==> src/rtl/fifo_rd_stream_pkg.sv <==
// fifo_rd_stream_pkg: shared constants and types for the FIFO read streamer.
package fifo_rd_stream_pkg;

    localparam int BUF_DEPTH  = 3;
    localparam int BEAT_CNT_W = 16;

    typedef logic [1:0] occ_t;

endpackage

==> src/rtl/fifo_rd_stream_buf.sv <==
// fifo_rd_stream_buf: 3-entry in-order register buffer. Entry 0 is always the
// head; a pop shifts every entry down one slot, and a push lands at the first
// free slot (one lower when a pop happens in the same cycle).
module fifo_rd_stream_buf
    import fifo_rd_stream_pkg::*;
#(
    parameter int DATA_WIDTH = 8
) (
    input  logic                  clk,
    input  logic                  res,
    input  logic                  push,
    input  logic [DATA_WIDTH-1:0] push_data,
    input  logic                  pop,
    output logic [DATA_WIDTH-1:0] head,
    output occ_t                  occ
);

    logic [BUF_DEPTH-1:0][DATA_WIDTH-1:0] entry_reg;
    logic [BUF_DEPTH-1:0][DATA_WIDTH-1:0] entry_next;
    occ_t                                 occ_reg;
    occ_t                                 occ_next;

    // Per-slot next value: shift down on pop, load the new word at the tail.
    for (genvar gi = 0; gi < BUF_DEPTH; gi++) begin : g_entry
        if (gi < BUF_DEPTH - 1) begin : g_mid
            assign entry_next[gi] = pop
                ? ((push && occ_reg == occ_t'(gi + 1)) ? push_data : entry_reg[gi + 1])
                : ((push && occ_reg == occ_t'(gi))     ? push_data : entry_reg[gi]);
        end else begin : g_last
            assign entry_next[gi] = (!pop && push && occ_reg == occ_t'(gi))
                ? push_data : entry_reg[gi];
        end
    end

    // Occupancy: arrival alone +1, transfer alone -1, both together unchanged.
    always_comb begin
        occ_next = occ_reg;
        case ({push, pop})
            2'b10:   occ_next = occ_reg + occ_t'(1);
            2'b01:   occ_next = occ_reg - occ_t'(1);
            default: occ_next = occ_reg;
        endcase
    end

    // Buffer storage and occupancy registers; reset clears the head to zero.
    always_ff @(posedge clk or posedge res) begin
        if (res) begin
            entry_reg <= '0;
            occ_reg   <= '0;
        end else begin
            entry_reg <= entry_next;
            occ_reg   <= occ_next;
        end
    end

    assign head = entry_reg[0];
    assign occ  = occ_reg;

endmodule

==> src/rtl/fifo_rd_stream.sv <==
// fifo_rd_stream: drains a 1-cycle-latency FIFO read port into a valid/ready
// stream through a 3-entry buffer. Define FIFO_RD_STREAM_CNT_EN to add the
// beat_cnt output counting accepted beats.
module fifo_rd_stream
    import fifo_rd_stream_pkg::*;
#(
    parameter int DATA_WIDTH = 8
) (
    input  logic                  clk,
    input  logic                  res,
    input  logic                  fifo_busy_flag,
    output logic                  enable,
    input  logic [DATA_WIDTH-1:0] data,
    output logic                  out_valid,
    input  logic                  out_ready,
    output logic [DATA_WIDTH-1:0] out_data
`ifdef FIFO_RD_STREAM_CNT_EN
    ,
    output logic [BEAT_CNT_W-1:0] beat_cnt
`endif
);

    logic inflight_reg;
    logic run_reg;
    logic pop;
    occ_t occ;

    // Read only when the word (plus any word already in flight) has a slot.
    // run_reg keeps enable low until the first clock edge after reset.
    always_comb begin
        enable = run_reg && !fifo_busy_flag
                 && ((3'({1'b0, occ}) + 3'(inflight_reg)) < 3'(BUF_DEPTH));
    end

    assign out_valid = (occ != occ_t'(0));
    assign pop       = out_valid && out_ready;

    // Track the word requested last cycle; it arrives on data this cycle.
    always_ff @(posedge clk or posedge res) begin
        if (res) begin
            inflight_reg <= 1'b0;
            run_reg      <= 1'b0;
        end else begin
            inflight_reg <= enable;
            run_reg      <= 1'b1;
        end
    end

    fifo_rd_stream_buf #(
        .DATA_WIDTH (DATA_WIDTH)
    ) u_buf (
        .clk       (clk),
        .res       (res),
        .push      (inflight_reg),
        .push_data (data),
        .pop       (pop),
        .head      (out_data),
        .occ       (occ)
    );

`ifdef FIFO_RD_STREAM_CNT_EN
    logic [BEAT_CNT_W-1:0] beat_cnt_reg;

    // Count accepted beats; wraps naturally at the counter width.
    always_ff @(posedge clk or posedge res) begin
        if (res) begin
            beat_cnt_reg <= '0;
        end else if (pop) begin
            beat_cnt_reg <= beat_cnt_reg + BEAT_CNT_W'(1);
        end
    end

    assign beat_cnt = beat_cnt_reg;
`endif

endmodule

==> config.mk <==
export PLATFORM = asap7
export DESIGN_NAME = fifo_rd_stream
export DESIGN_NICKNAME = d
export VERILOG_FILES = /design/src/rtl/fifo_rd_stream_pkg.sv /design/src/rtl/fifo_rd_stream_buf.sv /design/src/rtl/fifo_rd_stream.sv
export SDC_FILE = /design/constraint.sdc
export NUM_CORES = 1
export LEC_CHECK = 0
export ABC_AREA = 1
export BUFFER_PORTS_ARGS = -buffer_cell BUFx2_ASAP7_75t_R
export CAP_MARGIN = 20
export CELL_PAD_IN_SITES_DETAIL_PLACEMENT = 0
export CELL_PAD_IN_SITES_GLOBAL_PLACEMENT = 1
export CORE_ASPECT_RATIO = 1.1
export CORE_MARGIN = 1
export CORE_UTILIZATION = 45
export CORNER = BC
export CTS_CLUSTER_DIAMETER = 25
export DETAILED_ROUTE_END_ITERATION = 8
export GPL_ROUTABILITY_DRIVEN = 0
export PLACE_DENSITY_LB_ADDON = 0.1
export SYNTH_ARGS = -nofsm -noshare
export SYNTH_HDL_FRONTEND = slang
export SYNTH_SLANG_ARGS = --single-unit
==> constraint.sdc <==
# times in ps, capacitances in fF
create_clock -name clk -period 165 [get_ports clk]
set_input_delay 8.25 -clock clk [delete_from_list [all_inputs] [get_ports clk]]
set_output_delay 8.25 -clock clk [all_outputs]
set_load 2 [all_outputs]
After elaboration in Yosys (flattened, before gate mapping)
Cells that the tools add are included.

Flip-flop bits (word level): 28. Logic and storage cells: 34. Input bits: 12. Output and inout port bits: 10.

Reduce and logical (&&, ||, !) cells: 14. Order comparisons: 1. Equal/unequal tests: 4. Muxes and demuxes: 6. Add/subtract/negate cells: 3.

Operator list (count): 8-bit two-way mux (5); 1-bit logical AND (8); 2-bit nonzero test (3); 2-bit by 1-bit equality test with 1-bit output (second input constant) (2); 2-bit equality test (second input constant) (2); 2-bit one-hot mux with 2 select lines (1); 2-bit by 1-bit adder with 3-bit output (1); 3-bit by 2-bit less-than comparator with 1-bit output (second input constant) (1); 2-bit by 1-bit adder with 2-bit output (second input constant) (1); 1-bit zero test (2); 2-bit zero test (1); 2-bit by 1-bit subtractor with 2-bit output (second input constant) (1).

Depth between registers and ports, before layout
Gate-level depths: netlist of run 1.

Depth after elaboration: 5. Depth in mapped cells: 7. Gate-level depth less buffers: 5.

Cells and area by module
Synthesis of run 1 repeated with hierarchy kept, for this count alone.

Cell total of the unflattened synthesis: 221. Area total of the unflattened synthesis: 29.816 sq um.

By module, submodules not included: fifo_rd_stream_buf (area an instance 28.212 sq um, seq. area each 9.856 sq um, cells an instance 209, instances 1); fifo_rd_stream (area an instance 1.604 sq um, seq. area each 0.758 sq um, cells an instance 12, instances 1).

Worst setup path before layout of run 1
Ideal clock, no wire load.

Path kind: reg-to-reg. Start: register u_buf.occ_reg[0], in the netlist u_buf.occ[0]. End: register u_buf.entry_reg, in the netlist u_buf.head[0]. Stages on the path, launching flop included: 7. Required time: 150.0 ps. Setup slack: 7.2 ps. Setup time: 15.0 ps. Buffers on the path: 1. Arrival time: 142.8 ps. Period minus slack after synthesis: 157.8 ps. Cell sequence: DFFASRHQNx1 > BUFx6f > NAND2x2 > NOR2x2 > NOR2x2 > AOI21x1 > NAND2x2.

Elaborated cells on any way between the ends: 9. Those cells by class: 1 x eq/ne; 2 x mux; 6 x reduce/logical.

RTL lines: start, declared (RTL line fifo_rd_stream_buf.sv:20) `occ_t occ_reg;`; start signal, assigned (RTL line fifo_rd_stream_buf.sv:52) `occ_reg <= occ_next;`; 2-bit nonzero test * (RTL line fifo_rd_stream.sv:35) `assign out_valid = (occ != occ_t'(0));`; named net out_valid (RTL line fifo_rd_stream.sv:14) `output logic out_valid,`; 1-bit logical AND * (RTL line fifo_rd_stream.sv:36) `assign pop = out_valid && out_ready;`; 8-bit two-way mux or 2-bit nonzero test (tied branches); end signal, assigned (RTL line fifo_rd_stream_buf.sv:51) `entry_reg <= entry_next;`; end, declared (RTL line fifo_rd_stream_buf.sv:18) `logic [BUF_DEPTH-1:0][DATA_WIDTH-1:0] entry_reg;`.

Mark *: on every way through the listed nets, which the timed path passes. The rest lies on a longest branch. A chain may end at the register's enable or synchronous reset.

Final worst setup path of run 1
Start: register u_buf.occ_reg[1], in the netlist u_buf.occ[1]. End: output port enable.

Cells in the longest elaborated chain, start to end: 3.

Ends and longest elaborated chain: 2-bit by 1-bit adder with 3-bit output (RTL line fifo_rd_stream.sv:32) `&& ((3'({1'b0, occ}) + 3'(inflight_reg)) < 3'(BUF_DEPTH));`; 3-bit by 2-bit less-than comparator with 1-bit output (RTL line fifo_rd_stream.sv:32); 1-bit logical AND (RTL line fifo_rd_stream.sv:32); end, declared (RTL line fifo_rd_stream.sv:12) `output logic enable,`.

Every way passes these cells.

==> results of run 1 <==
==> worst max-delay path by stage <==
stage	end	slack (ps)
3_3_place_gp	u_buf.entry_reg[11]	7
4_1_cts	u_buf.head[3]	0.2
5_1_grt	enable	-7
2_1_floorplan	u_buf.head[0]	7
3_5_place_dp	u_buf.entry_reg[11]	8
6_report	enable	-0.4
==> cell usage after synthesis (3+ instances only) <==
cell,instances
NAND2x1_ASAP7_75t_R,32
DFFASRHQNx1_ASAP7_75t_R,28
INVx1_ASAP7_75t_R,28
AOI21x1_ASAP7_75t_R,25
OAI21x1_ASAP7_75t_R,24
NOR3x1_ASAP7_75t_R,17
NAND2x2_ASAP7_75t_R,11
BUFx2_ASAP7_75t_R,8
NOR2x1_ASAP7_75t_R,8
BUFx3_ASAP7_75t_R,7
NOR2x2_ASAP7_75t_R,4
BUFx6f_ASAP7_75t_R,3
==> repair_timing <==
| action | in CTS | in global routing |
|---|---|---|
| endpoints found under the setup margin | 2 | 19 |
| cloned | 0 | 1 |
| resized for setup | 10 | 5 |
| hold buffers | 24 | 0 |
| pin swaps | 1 | 11 |
| setup buffers | 8 | 1 |
| endpoints found under the hold margin | 38 | 0 |
==> through the flow <==
stage / worst slack (ps) / hold WS (ps) / utilization (%) / setup TNS [ps]
floorplan: 7.18 / 4.36 / - / 0
global placement: 7.37 / 19.4 / 54.1 / 0
detailed placement: 7.58 / 20.0 / 54.1 / 0
CTS: 0.178 / 2.70 / 59.0 / 0
global route: -6.97 / 2.71 / 59.5 / -8.01
finish: -0.436 / 2.91 / 59.5 / -0.436
==> cells by family (layout without fill, tap and decap cells) <==
family / Yosys count / in the layout / share of synthesized area [%]
other cells: 1 / 29 / 0.152
buf+inv: 49 / 102 / 10.6
simple gates: 75 / 76 / 30.2
compound gates: 52 / 52 / 21.0
flops: 28 / 28 / 36.9
xor+xnor: 2 / 2 / 1.11
==> worst register-to-register path: cells and delay by family, from the launching register on <==
family	cells	stage delay (ps)
buf+inv	3	49
flops	1	48
compound gates	2	29
simple gates	2	23
==> layer usage <==
metal	routed length (um)	GRT usage, %	part of all wire [%]
M5	10	1.71	2.0
M6	0	0	0
M2	202	15.8	40
M3	250	13.2	50
M4	38	1.94	7.6
M7	0	0	0
==> final cells by class <==
type | instances | share of cell area, %
clock buffers | 3 | 0.600
tie cells | 29 | 3.48
well taps | 60 | 4.80
repair buffers | 68 | 16.2
flip-flops and latches | 28 | 29.1
inverters | 31 | 4.16
multi-input cells | 130 | 41.6
==> power by group through the flow <==
stage,Clock [mW],Sequential (mW),Combinational (mW)
3_5_place_dp,0,0.486,0.806
2_1_floorplan,0,0.481,0.724
3_3_place_gp,0,0.485,0.804
4_1_cts,0.104,0.477,0.892
5_1_grt,0.108,0.483,0.943
6_report,0.100,0.477,0.900
==> impl_metrics.csv, run 1 <==
group,metric,value,unit
critical_path,crit_path_top_delay_cell,"DFFASRHQNx1_ASAP7_75t_R",
cells_and_area,register_area,10.6,um2
placement,dp_hpwl,359,um
route,vias,1926,
cells_and_area,largest_register_ffs,16,
timing,final_hold_viol_count,0,
cells_and_area,finalNonFillerCells,349,
critical_path,end_kind,"output pin",
yosys,top_area_cell_type_share_of_the_netlist_area,36.9,%
clock_tree,clock_sinks,28,
cells_and_area,antenna_cells,0,
cells_and_area,most-common-layout-cells,"BUFx2_ASAP7_75t_R, NAND2x1_ASAP7_75t_R, TIEHIx1_ASAP7_75t_R, DFFASRHQNx1_ASAP7_75t_R, INVx1_ASAP7_75t_R",
floorplanning,die_w,9.63,um
power_and_ir_drop,static_leakage,17.4,nW
power_and_ir_drop,power_per_cell_area,40500,nW/um2
hold_path,hold-path-endpoint,"u_buf.entry_reg[21]",
status,status,"finished with violations",
status,failed_checks,"setup timing",
cells_and_area,area.growth.synth_to_final,26.6,%
placement,io_buffers,21,
route,vias_per_cell,5.52,
power_and_ir_drop,total_switching_power,665,uW
cells_and_area,mostFrequentLayoutCell,"BUFx2_ASAP7_75t_R",
critical_path,timing.critical_path.buf_inv,3,
yosys,synthArstFlopShare,100,%
route,post_drt_wl_per_cell,1.44,um
timing,max_freq,6.04,GHz
timing,tightest_slew,65.3,ps
critical_path,critical-path-top-delay-family,"flip-flops",
critical_path,cp-start-kind,"flop",
critical_path,worst_r2r_path_depth,7,
critical_path,setup.worst_path.start,"u_buf.occ[1]",
route,drcViolationCount,0,
clock_tree,cts.path.max_buffers,2,
clock_tree,clk_pin_slew_worst_paths,35,ps
critical_path,r2r_end,"u_buf.head[6]",
grt,first_pass_grt_wire_length,851,um
cells_and_area,final.fill_count,348,
clock_tree,cts-root-buf,"BUFx2_ASAP7_75t_R",
floorplanning,placement_rows,30,
cells_and_area,post_route_cells_drive_above_1_share,32.9,%
yosys,most_common_flop_cell_mapped_by_yosys,"DFFASRHQNx1_ASAP7_75t_R",
timing,timing.final.crit_share,100,%
timing,skew,4.54,ps
route,drt_pass1_iterations,2,
yosys,synth_cells,207,
critical_path,critical_path_peak_fanout,6,
timing,final_critical_path_setup_slack,-0.436,ps
critical_path,cp_cell_sequence,"BUFx6f > INVx3 > OA21x2 > NOR3x1 > BUFx3",
power_and_ir_drop,internal-power,813,uW
critical_path,critical_path_required,157,ps
timing,setup_viol_count_final,1,
grt,grt_pass1_vias,1871,
floorplanning,starting_density_of_the_core,47.0,%
power_and_ir_drop,p_total,1.48,mW
route,drtIter0Drc,16,
floorplanning,die_area,100,um2
yosys,synthesis.yosys.warnings,1,
critical_path,cp_data_arrival_time,157,ps
yosys,synth.yosys.seq_area_share,36.9,%
yosys,yosys.area.top_type,"DFFASRHQNx1_ASAP7_75t_R",
clock_tree,number_of_cts_inserted_buffers,3,
power_and_ir_drop,combinationalPowerShare,60.9,%
placement,dp_area,33.1,um2
power_and_ir_drop,power.switching_fraction,45.0,%
critical_path,rrSetupSlack,2,ps
hold_path,whs_path_depth,5,
placement,placedCellCount,312,
route,drt_wl_total,502,um
clock_tree,h-tree-depth,1,
timing,rsz_0062_raised_after_global_routing,"true",
route,final_antenna_net_count,0,
critical_path,timing_worst_setup_path_type,"flop to output pin",
power_and_ir_drop,pwr-share-clk,6.8,%
floorplanning,die_h,10.4,um
clock_tree,cts_tree,"built",
grt,grt_overflow,0,
yosys,syn-mean-instance-area,0.139,um2
grt,groute.usage.overall,6.67,%
timing,drv_slew,0,
yosys,synth_seq_cells,28,
timing,timing.max_slew.rel_slack,79.6,%
floorplanning,io_pins,22,
job,max_cap_viol_count,0,
timing,finalWorstPathRequiredPeriod,165,ps
critical_path,cpPeakStageDelay,48,ps
yosys,post_synth_main_area_contributors,"DFFASRHQNx1_ASAP7_75t_R, AOI21x1_ASAP7_75t_R, NAND2x1_ASAP7_75t_R",
clock_tree,worst_skew_pair.late_latency,39,ps
cells_and_area,multi_input_area,15.2,um2
yosys,netlist_area,28.8,um2
power_and_ir_drop,share_seq_of_total_power,32.3,%
cells_and_area,fin_area,36.5,um2
yosys,yosys.cell_types.count,22,
critical_path,worstReg2RegStart,"inflight_reg",
power_and_ir_drop,vdd.ir_drop.worst,6.44,mV
floorplanning,core,61.2,um2
critical_path,worst-path-stages,5,
grt,grt_start_max_net_pins,29,
cells_and_area,finish.net_count,303,
hold_path,hold_path.class,"input pin to flop",
hold_path,min_delay_src,"data[5]",
No activity file was read; power rests on OpenSTA's default activity.
==> run 2, diff against run 1 <==
==> constraint.sdc (replaced) <==
# times in ps, capacitances in fF
create_clock -name clk -period 190 [get_ports clk]
set_input_delay 9.5 -clock clk [delete_from_list [all_inputs] [get_ports clk]]
set_output_delay 9.5 -clock clk [all_outputs]
set_load 2 [all_outputs]
==> run 2 against run 1 <==
Against the previous run: the flow now finishes without violations; setup slack gained 8.5 ps; die area is the same; critical path depth is the same; sequential share of layout area grew 0.85 points; combinational power shrank 20%.
==> impl_metrics.csv, run 2 (synthesized netlist as in run 1, its figures left out) <==
group,metric,value,unit
clock_tree,worst_skew_pair.late_latency,39,ps
critical_path,cp-start-kind,"flop",
critical_path,cp_data_arrival_time,172,ps
route,vias,1858,
critical_path,r2r_end,"u_buf.head[6]",
floorplanning,starting_density_of_the_core,47.0,%
clock_tree,clock_sinks,28,
hold_path,min_delay_src,"data[3]",
route,post_drt_wl_per_cell,1.43,um
placement,placement.setup.worst_slack,18.4,ps
cells_and_area,area.growth.synth_to_final,23.0,%
route,route.top_layer_used,"M5",
timing,setup_viol_count_final,0,
floorplanning,die_w,9.63,um
critical_path,worst_r2r_path_depth,8,
hold_path,whs_path_depth,5,
timing,timing.final.crit_share,95.8,%
power_and_ir_drop,vdd.ir_drop.worst,5.29,mV
floorplanning,die_area,100,um2
timing,timing.setup.tns,0,ps
timing,rsz_0062_raised_after_global_routing,"false",
timing,drv_slew,0,
placement,dp_hpwl,368,um
timing,final_hold_viol_count,0,
route,m3_wirelength,253,um
cells_and_area,finish.net_count,294,
power_and_ir_drop,power_per_cell_area,35400,nW/um2
clock_tree,number_of_cts_inserted_buffers,3,
route,drt_pass1_iterations,2,
grt,groute.usage.overall,6.49,%
power_and_ir_drop,share_seq_of_total_power,33.1,%
placement,io_buffers,21,
timing,final_critical_path_setup_slack,8.03,ps
route,route.m4.wl,26,um
timing,skew,4.07,ps
hold_path,hold-path-endpoint,"u_buf.entry_reg[19]",
critical_path,rrSetupSlack,14,ps
cells_and_area,mostFrequentLayoutCell,"BUFx2_ASAP7_75t_R",
status,status,"finished, final reports clean",
route,drtIter0Drc,30,
grt,grt_pass1_vias,1803,
clock_tree,h-tree-depth,1,
floorplanning,die_h,10.4,um
route,drt_wl_total,488,um
floorplanning,placement_rows,30,
critical_path,end_kind,"output pin",
route,vias_per_cell,5.45,
timing,finalWorstPathRequiredPeriod,182,ps
critical_path,critical_path_required,181,ps
power_and_ir_drop,power.switching_fraction,45.1,%
power_and_ir_drop,pwr-share-clk,9.1,%
job,max_cap_viol_count,0,
grt,grt_start_max_net_pins,17,
clock_tree,cts_tree,"built",
floorplanning,io_pins,22,
grt,grt_overflow,0,
cells_and_area,post_route_cells_drive_above_1_share,30.6,%
route,m2_length,198,um
route,drcViolationCount,0,
route,final_antenna_net_count,0,
timing,timing.max_slew.rel_slack,73.3,%
timing,tightest_slew,85.6,ps
power_and_ir_drop,static_leakage,16.3,nW
hold_path,hold_path.class,"input pin to flop",
grt,first_pass_grt_wire_length,832,um
clock_tree,cts.path.max_buffers,2,
clock_tree,cts-root-buf,"BUFx2_ASAP7_75t_R",
critical_path,critical_path_peak_fanout,10,
critical_path,worstReg2RegStart,"u_buf.occ[1]",
cells_and_area,largest_register_ffs,16,
cells_and_area,antenna_cells,0,
power_and_ir_drop,combinationalPowerShare,57.8,%
power_and_ir_drop,total_switching_power,565,uW
cells_and_area,most-common-layout-cells,"BUFx2_ASAP7_75t_R, NAND2x1_ASAP7_75t_R, TIEHIx1_ASAP7_75t_R, INVx1_ASAP7_75t_R, DFFASRHQNx1_ASAP7_75t_R",
clock_tree,clk_pin_slew_worst_paths,36,ps
power_and_ir_drop,internal-power,688,uW
critical_path,timing_worst_setup_path_type,"flop to output pin",
floorplanning,core,61.2,um2
timing,max_freq,5.50,GHz
run 2: metrics by stage:
stage          utilization [%]  std cells  hold WS, ps  power (mW)  area (um2)
3_5_place_dp              53.5        309         21.0        1.11        32.8
5_1_grt                   57.8        341         3.67        1.30        35.4
2_1_floorplan                -        235         5.61        1.05        30.0
4_1_cts                   57.8        341         2.56        1.26        35.4
3_3_place_gp              53.5        309         20.7        1.11        32.8
6_report                  57.8        341         4.58        1.25        35.4
run 2: worst max-delay path by stage:
stage | from | endpoint | slack (ps)
after floorplan | u_buf.occ[0] | u_buf.head[0] | 32
after global placement | inflight_reg | u_buf.head[6] | 20
after detailed placement | inflight_reg | u_buf.head[6] | 18
after CTS | u_buf.occ[1] | enable | 1
after global routing | u_buf.occ[1] | enable | 2
final | u_buf.occ[1] | enable | 8
run 2: area by class of cell:
class / instances / area (um2)
Clock buffer: 4 / 0.394
Timing Repair Buffer: 60 / 4.88
Tie cell: 29 / 1.27
Tap cell: 60 / 1.75
Fill cell: 341 / 25.8
Sequential cell: 28 / 10.6
Inverter: 31 / 1.44
Multi-Input combinational cell: 129 / 15.1
run 2: layer usage:
| metal | vias up | GRT usage, % |
|---|---|---|
| M1 | 762 | - |
| M2 | 1027 | 15.0 |
| M3 | 59 | 13.5 |
| M4 | 10 | 1.52 |
| M5 | 0 | 1.42 |
| M6 | 0 | 0 |
| M7 | - | 0 |
run 2: critical path, cell delays in order (launching register included):
cell and delay [ps]:
DFFASRHQNx1_ASAP7_75t_R 51, BUFx6f_ASAP7_75t_R 17, INVx3_ASAP7_75t_R 14, OA21x2_ASAP7_75t_R 22, NOR3x1_ASAP7_75t_R 10, BUFx2_ASAP7_75t_R 18
run 2: power groups by stage:
stage                     clock network (mW)  logic (mW)  registers [mW]
after floorplan                            0       0.629           0.418
after global placement                     0       0.681           0.427
after detailed placement                   0       0.685           0.428
after CTS                              0.118       0.729           0.415
after global routing                   0.121       0.761           0.421
final                                  0.114       0.723           0.415
run 2: timing repair:
| action | CTS | global route |
|---|---|---|
| endpoints found under the setup margin | 2 | 1 |
| hold buffers | 24 | 0 |
| setup buffers | 5 | 0 |
| gates resized for setup | 2 | 1 |
| endpoints found under the hold margin | 22 | 0 |
==> run 3, diff against run 2 <==
--- a/config.mk
+++ b/config.mk
@@ -14,6 +14,7 @@
 export CORE_MARGIN = 1
 export CORE_UTILIZATION = 45
 export CORNER = BC
+export CTS_BUF_LIST = BUFx16f_ASAP7_75t_R
 export CTS_CLUSTER_DIAMETER = 25
 export DETAILED_ROUTE_END_ITERATION = 8
 export GPL_ROUTABILITY_DRIVEN = 0
==> run 3 against run 2 <==
Against the previous run: via count down 5.1%; worst hold slack worse by 2.9 ps; count of clock-buffer cells in the layout down 1; routed wire length down 5.3%; register-to-register slack better by 8 ps; global-route usage down 0.29 points; combinational power down 2%; sequential cell count unchanged; clock skew down 2.4 ps; first-iteration DRC count down 50%; cell count down 3.2%; maximum frequency up 0.59%; largest power group unchanged; highest routed layer unchanged.
==> impl_metrics.csv, run 3 (synthesized netlist as in run 1, its figures left out) <==
group,metric,value,unit
clock_tree,cts-root-buf,"BUFx16f_ASAP7_75t_R",
timing,setup_viol_count_final,0,
cells_and_area,area.growth.synth_to_final,22.1,%
power_and_ir_drop,internal-power,780,uW
floorplanning,core,61.2,um2
route,m2_length,200,um
cells_and_area,most-common-layout-cells,"BUFx2_ASAP7_75t_R, NAND2x1_ASAP7_75t_R, TIEHIx1_ASAP7_75t_R, INVx1_ASAP7_75t_R, DFFASRHQNx1_ASAP7_75t_R",
power_and_ir_drop,p_total,1.36,mW
grt,groute.usage.overall,6.20,%
route,drtIter0Drc,15,
clock_tree,clock_sinks,28,
cells_and_area,fin_area,35.2,um2
cells_and_area,largest_register_ffs,16,
route,drcViolationCount,0,
grt,grt_overflow,0,
floorplanning,die_w,9.63,um
placement,placedCellCount,309,
critical_path,critical_path_required,181,ps
grt,grt_pass1_vias,1703,
power_and_ir_drop,pwr-share-clk,17.0,%
power_and_ir_drop,power_per_cell_area,38600,nW/um2
floorplanning,placement_rows,30,
status,status,"finished, final reports clean",
floorplanning,starting_density_of_the_core,47.0,%
route,drt_pass1_iterations,2,
placement,dp_area,32.8,um2
job,max_cap_viol_count,0,
timing,tightest_slew,83.6,ps
route,m3_wirelength,225,um
floorplanning,die_h,10.4,um
route,vias,1764,
cells_and_area,mostFrequentLayoutCell,"BUFx2_ASAP7_75t_R",
clock_tree,cts.path.max_buffers,2,
route,post_drt_wl_per_cell,1.40,um
clock_tree,h-tree-depth,1,
power_and_ir_drop,power.switching_fraction,42.4,%
power_and_ir_drop,static_leakage,16.3,nW
power_and_ir_drop,total_switching_power,575,uW
hold_path,hold_path.class,"input pin to flop",
cells_and_area,antenna_cells,0,
grt,first_pass_grt_wire_length,792,um
power_and_ir_drop,vdd.ir_drop.worst,8.35,mV
timing,max_freq,5.53,GHz
grt,grt_start_max_net_pins,17,
power_and_ir_drop,combinationalPowerShare,52.1,%
route,final_antenna_net_count,0,
critical_path,cp_data_arrival_time,171,ps
clock_tree,cts_tree,"built",
critical_path,cp-start-kind,"flop",
timing,drv_slew,0,
cells_and_area,post_route_cells_drive_above_1_share,27.8,%
clock_tree,clk_pin_slew_worst_paths,11,ps
timing,timing.setup.tns,0,ps
clock_tree,number_of_cts_inserted_buffers,3,
timing,timing.max_slew.rel_slack,73.9,%
floorplanning,die_area,100,um2
hold_path,whs_path_depth,3,
cells_and_area,finish.net_count,283,
cells_and_area,finalNonFillerCells,330,
placement,io_buffers,21,
floorplanning,io_pins,22,
timing,final_hold_viol_count,0,
critical_path,end_kind,"output pin",
critical_path,critical_path_peak_fanout,10,
timing,finalWorstPathRequiredPeriod,181,ps
critical_path,timing_worst_setup_path_type,"flop to output pin",
power_and_ir_drop,share_seq_of_total_power,30.9,%
route,vias_per_cell,5.35,
route,route.m4.wl,25,um
timing,timing.final.crit_share,95.2,%
clock_tree,worst_skew_pair.late_latency,30,ps
critical_path,worst_r2r_path_depth,5,
route,drt_wl_total,462,um
placement,dp_hpwl,368,um
timing,rsz_0062_raised_after_global_routing,"false",
timing,skew,1.67,ps
==> run 3: area by class of cell <==
class / count / area (um2)
Clock buffer: 3 / 0.962
Clock inverter: 1 / 0.0583
Sequential cell: 28 / 10.6
Inverter: 31 / 1.43
Multi-Input combinational cell: 129 / 15.1
Tie cell: 29 / 1.27
Timing Repair Buffer: 49 / 4.01
Tap cell: 60 / 1.75
Fill cell: 341 / 26.1
==> run 3: timing repair <==
action / in CTS / in global routing
gates resized for setup: 0 / 1
setup buffers: 1 / 4
setup endpoints to repair: 1 / 2
endpoints found under the hold margin: 21 / 1
hold buffers: 11 / 1
==> run 3: power groups by stage <==
stage          combinational (mW)  clock, mW  sequential [mW]
2_1_floorplan               0.629          0            0.418
3_3_place_gp                0.681          0            0.427
3_5_place_dp                0.685          0            0.428
4_1_cts                     0.698      0.233            0.421
5_1_grt                     0.745      0.237            0.425
6_report                    0.706      0.231            0.418
==> run 3: worst paths after layout <==
| kind | startpoint | slack [ps] | end |
|---|---|---|---|
| max in group asynchronous | res | 125 | u_buf.entry_reg[23] |
| max reg2reg | u_buf.occ[0] | 22 | u_buf.entry_reg[9] |
| min reg2reg | run_reg | 43 | inflight_reg |
| max | u_buf.occ[1] | 9 | out_valid |
| min | fifo_busy_flag | 2 | inflight_reg |
| min in group asynchronous | res | 8 | u_buf.occ[1] |
==> run 3: per-stage QoR <==
step | hold slack, ps | util [%] | setup WS (ps)
floorplan | 5.61 | - | 32.2
global placement | 20.7 | 53.5 | 19.7
detailed placement | 21.0 | 53.5 | 18.4
CTS | 0.323 | 56.7 | 1.78
global route | 2.31 | 57.4 | 3.32
finish | 1.65 | 57.4 | 9.10
==> run 3: worst max-delay path: stages (launching register included) <==
cell                     delay (ps)
DFFASRHQNx1_ASAP7_75t_R          45
BUFx3_ASAP7_75t_R                19
BUFx6f_ASAP7_75t_R               18
NAND2x2_ASAP7_75t_R              13
BUFx4f_ASAP7_75t_R               23
BUFx2_ASAP7_75t_R                19
==> run 3: metal layers <==
layer  track usage, %  part of all wire (%)  vias up
M1                  -                     -      740
M2               15.0                    43      953
M3               12.0                    49       57
M4               1.65                   5.4       14
M5               1.67                   2.2        0
M6                  0                     0        0
M7                  0                     0        -
